**src/rtl/selected_card_overlay.sv**
```systemverilog
`timescale 1ns/1ps
`default_nettype none
// ============================================================================
//  Module   : selected_card_overlay
//  Purpose  : Overlays the selected-card highlight sprite on the 256x240
//             raster. Hit-tests each pixel against the sprite window, reads
//             the sprite RAM and merges the returned colour over the
//             background, with transparency, frame-latched position and
//             frame-counted blink.
//  Ports    : clock, reset_n (sync, active-low)
//             pix_valid/pix_x/pix_y/bg_color/hsync_in/vsync_in : raster in
//             frame_start                 : start-of-vblank pulse
//             card_x/card_y/show          : requested sprite position/enable
//             RE/rAddr/dataOut            : sprite RAM read port
//             pix_out/valid_out/hsync_out/vsync_out : merged output, +3 clk
//  Revision : 1.0  initial release
// ============================================================================
module selected_card_overlay #(
    parameter int         SPR_W        = 16,
    parameter int         SPR_H        = 32,
    parameter logic [2:0] TRANSPARENT  = 3'b000,
    parameter int         BLINK_FRAMES = 30
) (
    input  logic       clock,
    input  logic       reset_n,
    input  logic       pix_valid,
    input  logic [7:0] pix_x,
    input  logic [7:0] pix_y,
    input  logic [2:0] bg_color,
    input  logic       hsync_in,
    input  logic       vsync_in,
    input  logic       frame_start,
    input  logic [7:0] card_x,
    input  logic [7:0] card_y,
    input  logic       show,
    output logic       RE,
    output logic [8:0] rAddr,
    input  logic [2:0] dataOut,
    output logic [2:0] pix_out,
    output logic       valid_out,
    output logic       hsync_out,
    output logic       vsync_out
);

    localparam int c_DX_BITS = $clog2(SPR_W);
    localparam int c_DY_BITS = $clog2(SPR_H);
    localparam int c_CNT_W   = (BLINK_FRAMES > 1) ? $clog2(BLINK_FRAMES) : 1;
    localparam logic [c_CNT_W-1:0] c_CNT_LAST = c_CNT_W'(BLINK_FRAMES - 1);

    // Frame-latched copies of the requested position; only frame_start
    // updates them so the sprite never moves mid-frame.
    logic [7:0]         r_sh_x;
    logic [7:0]         r_sh_y;
    logic               r_sh_show;
    logic [c_CNT_W-1:0] r_blink_cnt;
    logic               r_blink_on;

    // Stage-1 / stage-2 sideband and hit flags
    logic       r_hit1, r_valid1, r_hs1, r_vs1;
    logic [2:0] r_bg1;
    logic       r_hit2, r_valid2, r_hs2, r_vs2;
    logic [2:0] r_bg2;

    logic [8:0] w_dx;
    logic [8:0] w_dy;
    logic       w_hit;
    logic [8:0] w_addr;

    // 9-bit differences: the >= tests reject pixels left/above the sprite,
    // so a sprite near the right/bottom edge clips instead of wrapping.
    always_comb begin
        w_dx   = {1'b0, pix_x} - {1'b0, r_sh_x};
        w_dy   = {1'b0, pix_y} - {1'b0, r_sh_y};
        w_hit  = pix_valid && r_sh_show && r_blink_on &&
                 (pix_x >= r_sh_x) && (pix_y >= r_sh_y) &&
                 (w_dx < 9'(SPR_W)) && (w_dy < 9'(SPR_H));
        w_addr = {w_dy[c_DY_BITS-1:0], w_dx[c_DX_BITS-1:0]};
    end

    // Shadow registers and blink counter
    always_ff @(posedge clock) begin
        if (!reset_n) begin
            r_sh_x      <= 8'd0;
            r_sh_y      <= 8'd0;
            r_sh_show   <= 1'b0;
            r_blink_cnt <= '0;
            r_blink_on  <= 1'b1;
        end else if (frame_start) begin
            r_sh_x    <= card_x;
            r_sh_y    <= card_y;
            r_sh_show <= show;
            if (r_blink_cnt == c_CNT_LAST) begin
                r_blink_cnt <= '0;
                r_blink_on  <= ~r_blink_on;
            end else begin
                r_blink_cnt <= r_blink_cnt + 1'b1;
            end
        end
    end

    // Stage 1: RAM request and sideband
    always_ff @(posedge clock) begin
        if (!reset_n) begin
            RE       <= 1'b0;
            rAddr    <= 9'd0;
            r_hit1   <= 1'b0;
            r_valid1 <= 1'b0;
            r_hs1    <= 1'b0;
            r_vs1    <= 1'b0;
            r_bg1    <= 3'd0;
        end else begin
            RE       <= w_hit;
            // Address holds on a miss so the RAM port stays quiet.
            if (w_hit) begin
                rAddr <= w_addr;
            end
            r_hit1   <= w_hit;
            r_valid1 <= pix_valid;
            r_hs1    <= hsync_in;
            r_vs1    <= vsync_in;
            r_bg1    <= bg_color;
        end
    end

    // Stage 2: sideband waits while the RAM registers its read data
    always_ff @(posedge clock) begin
        if (!reset_n) begin
            r_hit2   <= 1'b0;
            r_valid2 <= 1'b0;
            r_hs2    <= 1'b0;
            r_vs2    <= 1'b0;
            r_bg2    <= 3'd0;
        end else begin
            r_hit2   <= r_hit1;
            r_valid2 <= r_valid1;
            r_hs2    <= r_hs1;
            r_vs2    <= r_vs1;
            r_bg2    <= r_bg1;
        end
    end

    // Stage 3: merge; blanked pixels are forced to black
    always_ff @(posedge clock) begin
        if (!reset_n) begin
            pix_out   <= 3'd0;
            valid_out <= 1'b0;
            hsync_out <= 1'b0;
            vsync_out <= 1'b0;
        end else begin
            if (!r_valid2) begin
                pix_out <= 3'd0;
            end else if (r_hit2 && (dataOut != TRANSPARENT)) begin
                pix_out <= dataOut;
            end else begin
                pix_out <= r_bg2;
            end
            valid_out <= r_valid2;
            hsync_out <= r_hs2;
            vsync_out <= r_vs2;
        end
    end

endmodule
`default_nettype wire

```
**config.mk**
```make
export PLATFORM = ihp-sg13g2
export DESIGN_NAME = selected_card_overlay
export DESIGN_NICKNAME = d
export VERILOG_FILES = /design/src/rtl/selected_card_overlay.sv
export SDC_FILE = /design/constraint.sdc
export NUM_CORES = 1
export LEC_CHECK = 0
export BUFFER_PORTS_ARGS = -buffer_cell sg13g2_buf_2
export CORE_MARGIN = 24
export CORE_UTILIZATION = 45
export CTS_CLUSTER_SIZE = 6
export DETAILED_ROUTE_END_ITERATION = 7
export PLACE_DENSITY_LB_ADDON = 0.15
export SETUP_SLACK_MARGIN = 0.3
export SLEW_MARGIN = 20
export SYNTH_ARGS = -nofsm -noshare
export SYNTH_HDL_FRONTEND = slang
export SYNTH_SLANG_ARGS = --single-unit
export TNS_END_PERCENT = 50
```
**constraint.sdc**
```tcl
create_clock -name clock -period 1.5 [get_ports clock]
set_clock_uncertainty 0.15 [all_clocks]
set_input_delay 0.225 -clock clock [delete_from_list [all_inputs] [get_ports clock]]
set_output_delay 0.225 -clock clock [all_outputs]
set_load 0.01 [all_outputs]
```
Yosys cells after proc, flatten, opt, wreduce, memory -nomap -nowiden
Cells that the tools add are included.

operators by class
  $lt $le $gt $ge = 4
  bitwise logic cells = 1
  $add $sub $neg = 3
  reduce and logical (&&, ||, !) cells = 10
  mux-type cells = 2
  equal/unequal tests = 1

operators with widths
  kind                                                                          count
  8-bit by 8-bit subtractor with 9-bit output                                   2
  8-bit >= comparator                                                           2
  9-bit by 5-bit less-than comparator with 1-bit output, second input constant  1
  9-bit by 6-bit less-than comparator with 1-bit output, second input constant  1
  1-bit logical AND                                                             7
  5-bit by 1-bit adder with 5-bit output, second input constant                 1
  5-bit equality test, second input constant                                    1
  5-bit two-way mux                                                             1
  2-bit AND reduction                                                           2
  3-bit two-way mux                                                             1
  3-bit nonzero test                                                            1
  1-bit NOT                                                                     1

word-level totals
  input port bits = 45
  register bits after elaboration = 52
  output and inout bits = 16
  logic and storage cells = 41

Depth between registers and ports, before layout
Gate-level depths: netlist of the first run.

  word-level depth = 6
  mapped depth = 9
  depth with buffers taken out = 8

Worst setup path after synthesis of the first run
Ideal clock, no wire load.

  path type = input -> register
  start point = input port pix_x[0]
  end point = register rAddr[0]
  buffers on the path = 1
  cell stages on the path = 9
  data arrival time = 1.278 ns
  slack = -0.046 ns
  setup time = 0.118 ns
  data required time = 1.232 ns
  cells stage by stage = nand2b_1 > a221oi_1 > nor2_1 > o21ai_1 > xnor2_1 > nor3_1 > nand4_1 > buf_4 > mux2_1

on the way
  word-level cells in the longest chain between the ends = 5
  elaborated cells between the ends (all ways) = 7
  those cells by class = 1 x add/sub; 2 x order compare; 4 x reduce/logical

RTL lines
  what                                                                                 RTL line  source
  from (decl)                                                                          27        input logic [7:0] pix_x,
  branches (longest 5 deep; another with 8-bit by 8-bit subtractor with 9-bit output)  n/a
  to (signal assigned)                                                                 115       rAddr <= w_addr;
  to (decl)                                                                            37        output logic [8:0] rAddr,

Several ways; the timed one is not identified.
A chain may end at the register's enable or synchronous reset.

Final worst setup path of the first run
  start point = register r_sh_x[1]
  end point = register rAddr[6]

on the way
  word-level cells in the longest chain between the ends = 5
  elaborated cells between the ends (all ways) = 7
  those cells by class = 1 x add/sub; 2 x order compare; 4 x reduce/logical

RTL lines
  what                                                                                 RTL line  source
  from (decl)                                                                          52        logic [7:0] r_sh_x;
  from (signal assigned)                                                               89        r_sh_x <= card_x;
  branches (longest 3 deep; another with 8-bit by 8-bit subtractor with 9-bit output)  n/a
  1-bit logical AND *                                                                  75        (pix_x >= r_sh_x) && (pix_y >= r_sh_y) &&
  1-bit logical AND *                                                                  76        (w_dx < 9'(SPR_W)) && (w_dy < 9'(SPR_H));

Every way passes the cells marked *.

==> run metrics, run 1 <==
outcome=finished, violations left; failing checks=negative setup slack; count of cell types in the netlist=27; Rel. slew slack=0.914; Worst-Skew Late Latency=about 0.24 ns; Internal=roughly 0.0023 W; Die W=around 150 µm; antenna viol nets, final=0; max-fanout violation count=0; crit share post-route=1.08; critical path startpoint category=flop; wire per inst=18.7 µm; Leakage=between 200 and 300 nW; FF+latch count, synth=52; Root Driver=buf_4; RSZ-0062 raised after global routing=yes; full die area=around 23000 µm²; H-tree levels=3; CTS max path bufs=2; Warnings, synthesis=1; Top Ports=between 60 and 70; final max-slew violation count=0; initial antenna violation count=0; Core ar.=about 10000 µm²; syn_area_per_cell=between 15 and 20 µm²; register area share after synthesis=0.530; CTS Buf Count=9; Fin. Hold Viols=0; worst hold path class=in -> reg; DRC violations left=0; Comb pwr share=0.105; Initial DRC Count=between 100 and 150; Net Switching=around 0.00045 W; worst vdd ir=a little under 8 mV; setup ws final=-0.118 ns; Flop pwr share=0.702; ANT cells=0; Peak Freq=0.618 GHz; clock-pin transition on the worst setup and hold timing paths=around 0.050 ns; # setup viols final=10; Rows=26; TAP cells=0; smallest hold slack=between 0.015 and 0.02 ns; critical path type=reg -> reg; commonest non-fill, non-tap cells in the layout=61 x buf_2, 53 x buf_1, 52 x tiehi; synth-to-layout area growth=36.9%; Yosys top cell area share=0.530; clock network power share=0.193; synthesized cell area=4810 µm²; total track usage=0.0536; crit path capture type=flop; port bufs=60; fin crit period=1.62 ns; fin area=6590 µm²; vias per cell=4.81; vias in the first global route=around 2300; critical path arrival=1.59 ns; most common cell after layout, fill and taps aside=buf_2; Pre-antenna DRT Iters=4; required time of the critical path=between 1 and 1.5 ns; initial core utilization=0.474; DP Area=6030 µm²; largest net degree at the start of global routing=9; CTS tree=built; leading area contributor after synthesis=dfrbpq_1; aggregate global routing overflow=0; final net count=around 520; Least-Margin Pin Slew=between 0.2 and 0.25 ns; first-pass GRT wire length=~14000 µm; Area contributors post-synth=dfrbpq_1 53%, nand2b_1 5.3%, and2_1 4.9%; pre-CTS setup slack=-0.251 ns; layout cell share with drive strength beyond 1=0.169; crit-path max FO=7; via count=roughly 2300; drt total wl=approximately 9000 µm; Cells after Synth=around 290; Die H=151 µm; gpl congestion=slightly below 0.5; Pwr Density=around 420 nW/µm²; dpl hpwl=6850 µm; Primary FF master, synth=dfrbpq_1; clock sinks=52; Final Util=0.649; max-cap check violation count=0; sw frac=0.163
## power by group through the flow
stage | sequential, W | combinational [W] | clock (W)
final | 0.00193 | 0.000288 | 0.000532
after global routing | 0.00193 | 0.000322 | 0.000607
after floorplan | 0.00196 | 0.000147 | 0
after detailed placement | 0.00196 | 0.000245 | 0
after CTS | 0.00193 | 0.000274 | 0.000555
after global placement | 0.00196 | 0.000241 | 0
## stage by stage
stage               TNS (ns)  power [W]  cells
floorplan             -0.206    0.00210    339
global placement       -2.22    0.00220    441
detailed placement     -2.39    0.00220    441
CTS                    -1.31    0.00276    472
finish                -0.982    0.00275    478
global route           -2.37    0.00286    478
## logic make-up after synthesis
family                 share of synthesized area
flip-flops                                 0.530
XOR/XNOR                                  0.0513
buffers and inverters                     0.0257
AO/OA/AOI/OAI                             0.0996
other                                    0.00151
multiplexers                              0.0415
AND/OR/NAND/NOR                            0.251
## routing by layer
metal,share of wire,global-route usage,wire length [µm]
Metal2,0.55,0.135,4960
Metal3,0.43,0.0850,3890
Metal4,0.012,0,108
Metal5,0,0,0
## final cells by class
type,instances,area (µm²)
timing repair buffer,136,1300
multi-input combinational,217,2170
tie,52,377
clock inverter,4,21.8
inverter,8,43.5
fill,556,3560
sequential,52,2550
clock buffer,9,131
## state kept, by name, summed over array words and instances (netlist names)
| register | cells |
|---|---|
| r_sh_y | 8 |
| r_blink_on | 1 |
| hsync_out | 1 |
| rAddr | 9 |
| r_sh_x | 8 |
| r_bg2 | 3 |
| r_hs2 | 1 |
| r_hs1 | 1 |
| r_sh_show | 1 |
| r_vs2 | 1 |
| valid_out | 1 |
| r_hit2 | 1 |
| r_blink_cnt | 5 |
| pix_out | 3 |
| r_hit1 | 1 |
| r_valid1 | 1 |
| r_valid2 | 1 |
| r_bg1 | 3 |
| r_vs1 | 1 |
| vsync_out | 1 |
## synthesized netlist by cell type (8+ instances only)
library cell	n
dfrbpq_1	52
nand2b_1	28
and2_1	26
nor2_1	26
a21oi_1	24
nand2_1	24
nor2b_1	15
xnor2_1	14
o21ai_1	13
nor3_1	12
mux2_1	11
buf_1	9
inv_1	8
## path summary, 6_finish.rpt
kind | end | startpoint | slack [ns] | cells after the start
worst min-delay path | r_sh_y[2] | card_y[2] | 0.02 | 3
worst max-delay path | rAddr[6] | r_sh_x[1] | -0.12 | 9
worst min register to register | r_bg2[2] | r_bg1[2] | 0.12 | 1
worst max register to register | rAddr[6] | r_sh_x[1] | -0.12 | 9
## critical path: stages, from the launching register on
cell	delay (ns)
dfrbpq_2	0.20
nand2b_1	0.09
a21oi_2	0.12
a21o_1	0.17
nor3_1	0.07
nor3_2	0.12
xnor2_1	0.12
nand4_1	0.18
buf_4	0.14
mux2_1	0.14
## timing repair
item,in CTS,in global routing
setup buffers,1,2
hold endpoints to repair,17,4
resized for setup,1,6
hold buffers,17,4
endpoints found under the setup margin,10,10
pin swaps,1,5
Note: power is estimated with default switching activity, not from simulation.
==> run 2, diff against run 1 <==
Settings changed: PLACE_DENSITY_LB_ADDON 0.15 to 0.3.
==> run 2 against run 1 <==
  * The run still ends with negative setup slack unresolved
  * Hold slack improved by 0.0037 ns
  * Sequential share of layout area increased by 0.13 points
  * Die area unchanged
  * Clock power increased by 4.1%
  * Design area fell by 0.28%
  * Final cell count shrank 0.21%
  * Critical path depth increased by 1
  * Combinational power is 3% lower
==> run metrics, run 2 (synthesized netlist as in run 1, its figures left out) <==
outcome=finished, violations left; failing checks=negative setup slack; crit-path max FO=5 (-2); RSZ-0062 raised after global routing=yes; post-route setup TNS=-1.25 ns (-0.271 ns); crit path capture type=flop; Initial DRC Count=134 (-9.5%); registers with the most flip-flops=rAddr x9, r_sh_x x8, r_sh_y x8; Worst-Skew Late Latency=0.24 ns (about the same); full die area=22900 µm² (unchanged); worst vdd ir=7.86 mV (-0.97%); initial antenna violation count=0 (unchanged); total track usage=0.0527 (-0.000974); Final Util=0.648 (-0.00179); wire per inst=18.2 µm (-2.7%); critical path arrival=1.61 ns (+0.02 ns); Root Driver=buf_4; critical path startpoint category=flop; Largest register FFs=9 (unchanged); CTS max path bufs=2 (unchanged); Core ar.=10100 µm² (unchanged); vias per cell=4.73 (-1.7%); critical path type=reg -> reg; fin cells=477 (-0.21%); clock-pin transition on the worst setup and hold timing paths=0.05 ns (about the same); Leakage=256 nW (+1.7%); clock sinks=52 (unchanged); setup ws final=-0.139 ns (-0.0212 ns); dpl hpwl=6800 µm (-0.73%); Pwr Density=421 nW/µm² (+0.77%); Peak Freq=0.610 GHz (-1.3%); fin crit period=1.64 ns (+0.0212 ns); required time of the critical path=1.47 ns (about the same); commonest non-fill, non-tap cells in the layout=61 x buf_2, 55 x buf_1, 52 x tiehi; Fin. Hold Viols=0 (unchanged); Die W=151 µm (unchanged); antenna viol nets, final=0 (unchanged); synth-to-layout area growth=36.6%; ANT cells=0 (unchanged); CTS Buf Count=9 (unchanged); crit share post-route=1.09 (+0.0141); Reg with most FFs=rAddr; Rel. slew slack=0.920 (+0.00581); largest net degree at the start of global routing=9 (unchanged); Die H=151 µm (unchanged); TAP cells=0 (unchanged); Least-Margin Pin Slew=0.201 ns (-0.0146 ns); first-pass GRT wire length=13900 µm (-0.66%); # setup viols final=10 (unchanged); Pre-antenna DRT Iters=4 (unchanged); drt total wl=8690 µm (-2.9%); Top Ports=61 (unchanged); Rows=26 (unchanged); most common cell after layout, fill and taps aside=buf_2; max-fanout violation count=0 (unchanged); final net count=517 (-0.77%); Pwr Total=0.00277 W (+0.49%); layout cell share with drive strength beyond 1=0.174 (+0.00455); max-cap check violation count=0 (unchanged); vias in the first global route=2335 (+0.82%); H-tree levels=3 (unchanged); gpl congestion=0.487 (-0.94%); placed insts=438 (-0.68%); initial core utilization=0.474 (unchanged); via count=2254 (-1.9%); port bufs=60 (unchanged); worst hold path class=in -> reg; CTS tree=built; DRC violations left=0 (unchanged); final max-slew violation count=0 (unchanged); aggregate global routing overflow=0 (unchanged)
[run 2: critical path, stage by stage, from the launching register on]
cell	delay (ns)
dfrbpq_2	0.19
nand2b_1	0.08
a21o_1	0.13
a221oi_1	0.20
o21ai_1	0.11
a21oi_2	0.09
mux2_1	0.18
nand4_1	0.05
buf_2	0.10
buf_8	0.09
mux2_1	0.15
[run 2: power by group]
part / internal (W) / switching [W] / total (W)
Combinational: 0.000151 / 0.000128 / 0.000279
Clock: 0.000252 / 0.000302 / 0.000554
Sequential: 0.00192 / 0.0000168 / 0.00193
Total: 0.00232 / 0.000446 / 0.00277
[run 2: stage by stage]
step / hold WS, ns / setup slack [ns] / area, µm²
detailed placement: 0.102 / -0.268 / 6010
global route: 0.000305 / -0.252 / 6570
finish: 0.0201 / -0.139 / 6570
global placement: 0.100 / -0.240 / 6010
CTS: 0.000503 / -0.152 / 6460
floorplan: 0.0990 / -0.0230 / 5180
[run 2: routing by layer]
layer	vias up	wire length, µm	global-route usage
Metal1	1313	-	-
Metal2	920	5120	0.140
Metal3	21	3470	0.0775
Metal4	0	105	0
Metal5	-	0	0
[run 2: cell type report]
class	count	area, µm²
multi-input cells	217	2160
inverters	8	43.5
clock inverters	4	21.8
clock buffers	12	152
fillers	550	3570
repair buffers	132	1260
flip-flops and latches	52	2550
tie cells	52	377
[run 2: worst paths after layout]
path | cells past startpoint | slack (ns) | end | from
worst max-delay path | 10 | -0.14 | rAddr[8] | r_sh_y[1]
worst min-delay path | 3 | 0.02 | r_sh_y[0] | card_y[0]
worst max register to register | 10 | -0.14 | rAddr[8] | r_sh_y[1]
worst min register to register | 1 | 0.11 | vsync_out | r_vs2
[run 2: what timing repair did]
action	4_1_cts	5_1_grt
pin swaps	5	8
setup buffers	3	3
cloned	0	0
hold buffers	14	3
gates resized for setup	3	6
endpoints found under the hold margin	14	3
endpoints found under the setup margin	10	10
==> run 3, diff against run 2 <==
Settings changed: CORE_ASPECT_RATIO set to 0.8, CORE_UTILIZATION 45 to 50.
==> run 3 against run 2 <==
  * The run still ends with negative setup slack unresolved
  * Register-to-register slack got worse by 0.13 ns
  * Power rose by 0.35%
  * Flip-flop and latch count unchanged
  * Combinational power rose by 5%
  * Count of clock-buffer cells in the layout stayed put
  * Critical endpoint is now rAddr[3]
  * Largest cell class unchanged
==> run metrics, run 3 (synthesized netlist as in run 1, its figures left out) <==
required time of the critical path=1.47 ns (about the same); CP Cell Sequence=nand2b_1 -> a221oi_1 -> nor2_1 -> buf_1 -> buf_1 -> buf_1 -> buf_1 -> buf_1 -> buf_1 -> buf_1 -> buf_1 -> buf_1 -> xnor2_1 -> nor2_1 -> mux2_1; Die H=136 µm (-10%); registers with the most flip-flops=rAddr x9, r_sh_x x8, r_sh_y x8; total track usage=0.0621 (+0.00947); fin area=6600 µm² (+0.44%); initial core utilization=0.529 (+0.0543); port bufs=60 (unchanged); placed insts=437 (-0.23%); Reg with most FFs=rAddr; max-fanout violation count=0 (unchanged); Die W=158 µm (+4.1%); Worst path max stage delay=0.23 ns (+0.03 ns); Leakage=195 nW (-24%); Initial DRC Count=147 (+9.7%); RSZ-0062 raised after global routing=yes; outcome=finished, violations left; Peak Freq=0.565 GHz (-7.4%); drt total wl=9560 µm (+9.9%); Worst R2R Path Depth=15 (+5); min-delay src=card_x[3]; DP Area=6010 µm² (about the same); crit share post-route=1.18 (+0.0875); Pwr Density=421 nW/µm² (about the same); critical path arrival=1.74 ns (+0.13 ns); dpl hpwl=7440 µm (+9.3%); Root Driver=buf_4; layout cell share with drive strength beyond 1=0.163 (-0.0108); wire per inst=19.7 µm (+8.3%); CTS tree=built; CP Depth=15 (+5); clock sinks=52 (unchanged); gpl congestion=0.489 (+0.29%); most frequent CP cell=buf_1; clock-pin transition on the worst setup and hold timing paths=0.05 ns (about the same); H-tree levels=3 (unchanged); WHS Path Cells=3 (unchanged); crit path capture type=flop; worst vdd ir=4.92 mV (-37%); largest net degree at the start of global routing=9 (unchanged); pre-CTS setup slack=-0.262 ns (+0.00609 ns); Least-Margin Pin Slew=0.223 ns (+0.0223 ns); delay-heaviest family, CP=buffers and inverters; vias in the first global route=2383 (+2.1%); critical path type=reg -> reg; Core ar.=9100 µm² (-10%); CTS Buf Count=9 (unchanged); fin cells=484 (+1.5%); FILL cells=431 (-22%); Fin. Hold Viols=0 (unchanged); aggregate global routing overflow=0 (unchanged); most common cell after layout, fill and taps aside=buf_2; antenna viol nets, final=0 (unchanged); Worst-Skew Late Latency=0.23 ns (about the same); fin crit period=1.77 ns (+0.131 ns); synth-to-layout area growth=37.2%; setup ws final=-0.270 ns (-0.131 ns); critical path startpoint category=flop; initial antenna violation count=0 (unchanged); Worst Setup SP=r_sh_x[1]; TAP cells=0 (unchanged); vias per cell=4.87 (+3.1%); full die area=21400 µm² (-6.6%); Rel. slew slack=0.911 (-0.00889); Register Area=2550 µm² (about the same); Worst path slowest cell=a221oi_1; first-pass GRT wire length=14600 µm (+5.2%); final net count=524 (+1.4%); max-cap check violation count=0 (unchanged); Largest register FFs=9 (unchanged); multi-input logic area=2140 µm² (-0.92%); crit-path max FO=4 (-1); ANT cells=0 (unchanged); DRC violations left=0 (unchanged); failing checks=negative setup slack; Worst R2R Start=r_sh_x[1]; via count=2357 (+4.6%); # setup viols final=10 (unchanged); CTS max path bufs=2 (unchanged); Rows=22 (-15%); final max-slew violation count=0 (unchanged); worst hold path class=in -> reg; CP Buf/Inv Count=9 (+7); commonest non-fill, non-tap cells in the layout=61 x buf_2, 60 x buf_1, 52 x tiehi; Pre-antenna DRT Iters=4 (unchanged); Top Ports=61 (unchanged)
[run 3: cell count changes in the layout (fill, tap and decap cells not counted), sizes merged]
cell	change
buf	+5
dlygate4sd3	+2
[run 3: worst paths after layout]
check,endpoint,slack [ns]
max reg2reg,rAddr[3],-0.27
min reg2reg,hsync_out,0.12
min,r_sh_x[3],0.02
max,rAddr[3],-0.27
[run 3: repair_timing]
item,CTS,global route
endpoints found under the setup margin,10,10
pin swaps,8,3
endpoints found under the hold margin,13,6
hold buffers,13,6
gates resized for setup,1,3
gates cloned,0,0
setup buffers,11,1
[run 3: routing by layer]
| metal | wire length (µm) | vias to the layer above | track usage | part of all wire |
|---|---|---|---|---|
| Metal1 | - | 1335 | - | - |
| Metal2 | 5550 | 978 | 0.168 | 0.58 |
| Metal3 | 3700 | 44 | 0.0875 | 0.39 |
| Metal4 | 305 | 0 | 0.00260 | 0.032 |
| Metal5 | 0 | - | 0 | 0 |
[run 3: final cells by class]
class	count	area share
clock buffer	12	0.0231
clock inverter	4	0.00330
inverter	8	0.00660
multi-input combinational	217	0.325
sequential	52	0.387
tie	52	0.0572
timing repair buffer	139	0.198
[run 3: power breakdown]
group,internal (W),total (W),switching (W)
clock,0.000252,0.000548,0.000296
combinational,0.000156,0.000294,0.000138
sequential,0.00192,0.00193,0.0000169
total,0.00232,0.00277,0.000451
[run 3: stage by stage]
| step | hold WS (ns) | setup TNS (ns) | power [W] | utilization |
|---|---|---|---|---|
| floorplan | 0.0990 | -0.206 | 0.00210 | - |
| global placement | 0.101 | -1.60 | 0.00219 | 0.660 |
| detailed placement | 0.102 | -2.36 | 0.00220 | 0.660 |
| CTS | 0.00263 | -1.29 | 0.00278 | 0.712 |
| global route | 0.000211 | -3.42 | 0.00288 | 0.725 |
| finish | 0.0193 | -1.75 | 0.00277 | 0.725 |
[run 3: tightest hold or removal path: stages]
cell	delay, ns
buf_2	0.06
nand2_1	0.04
a21oi_1	0.05
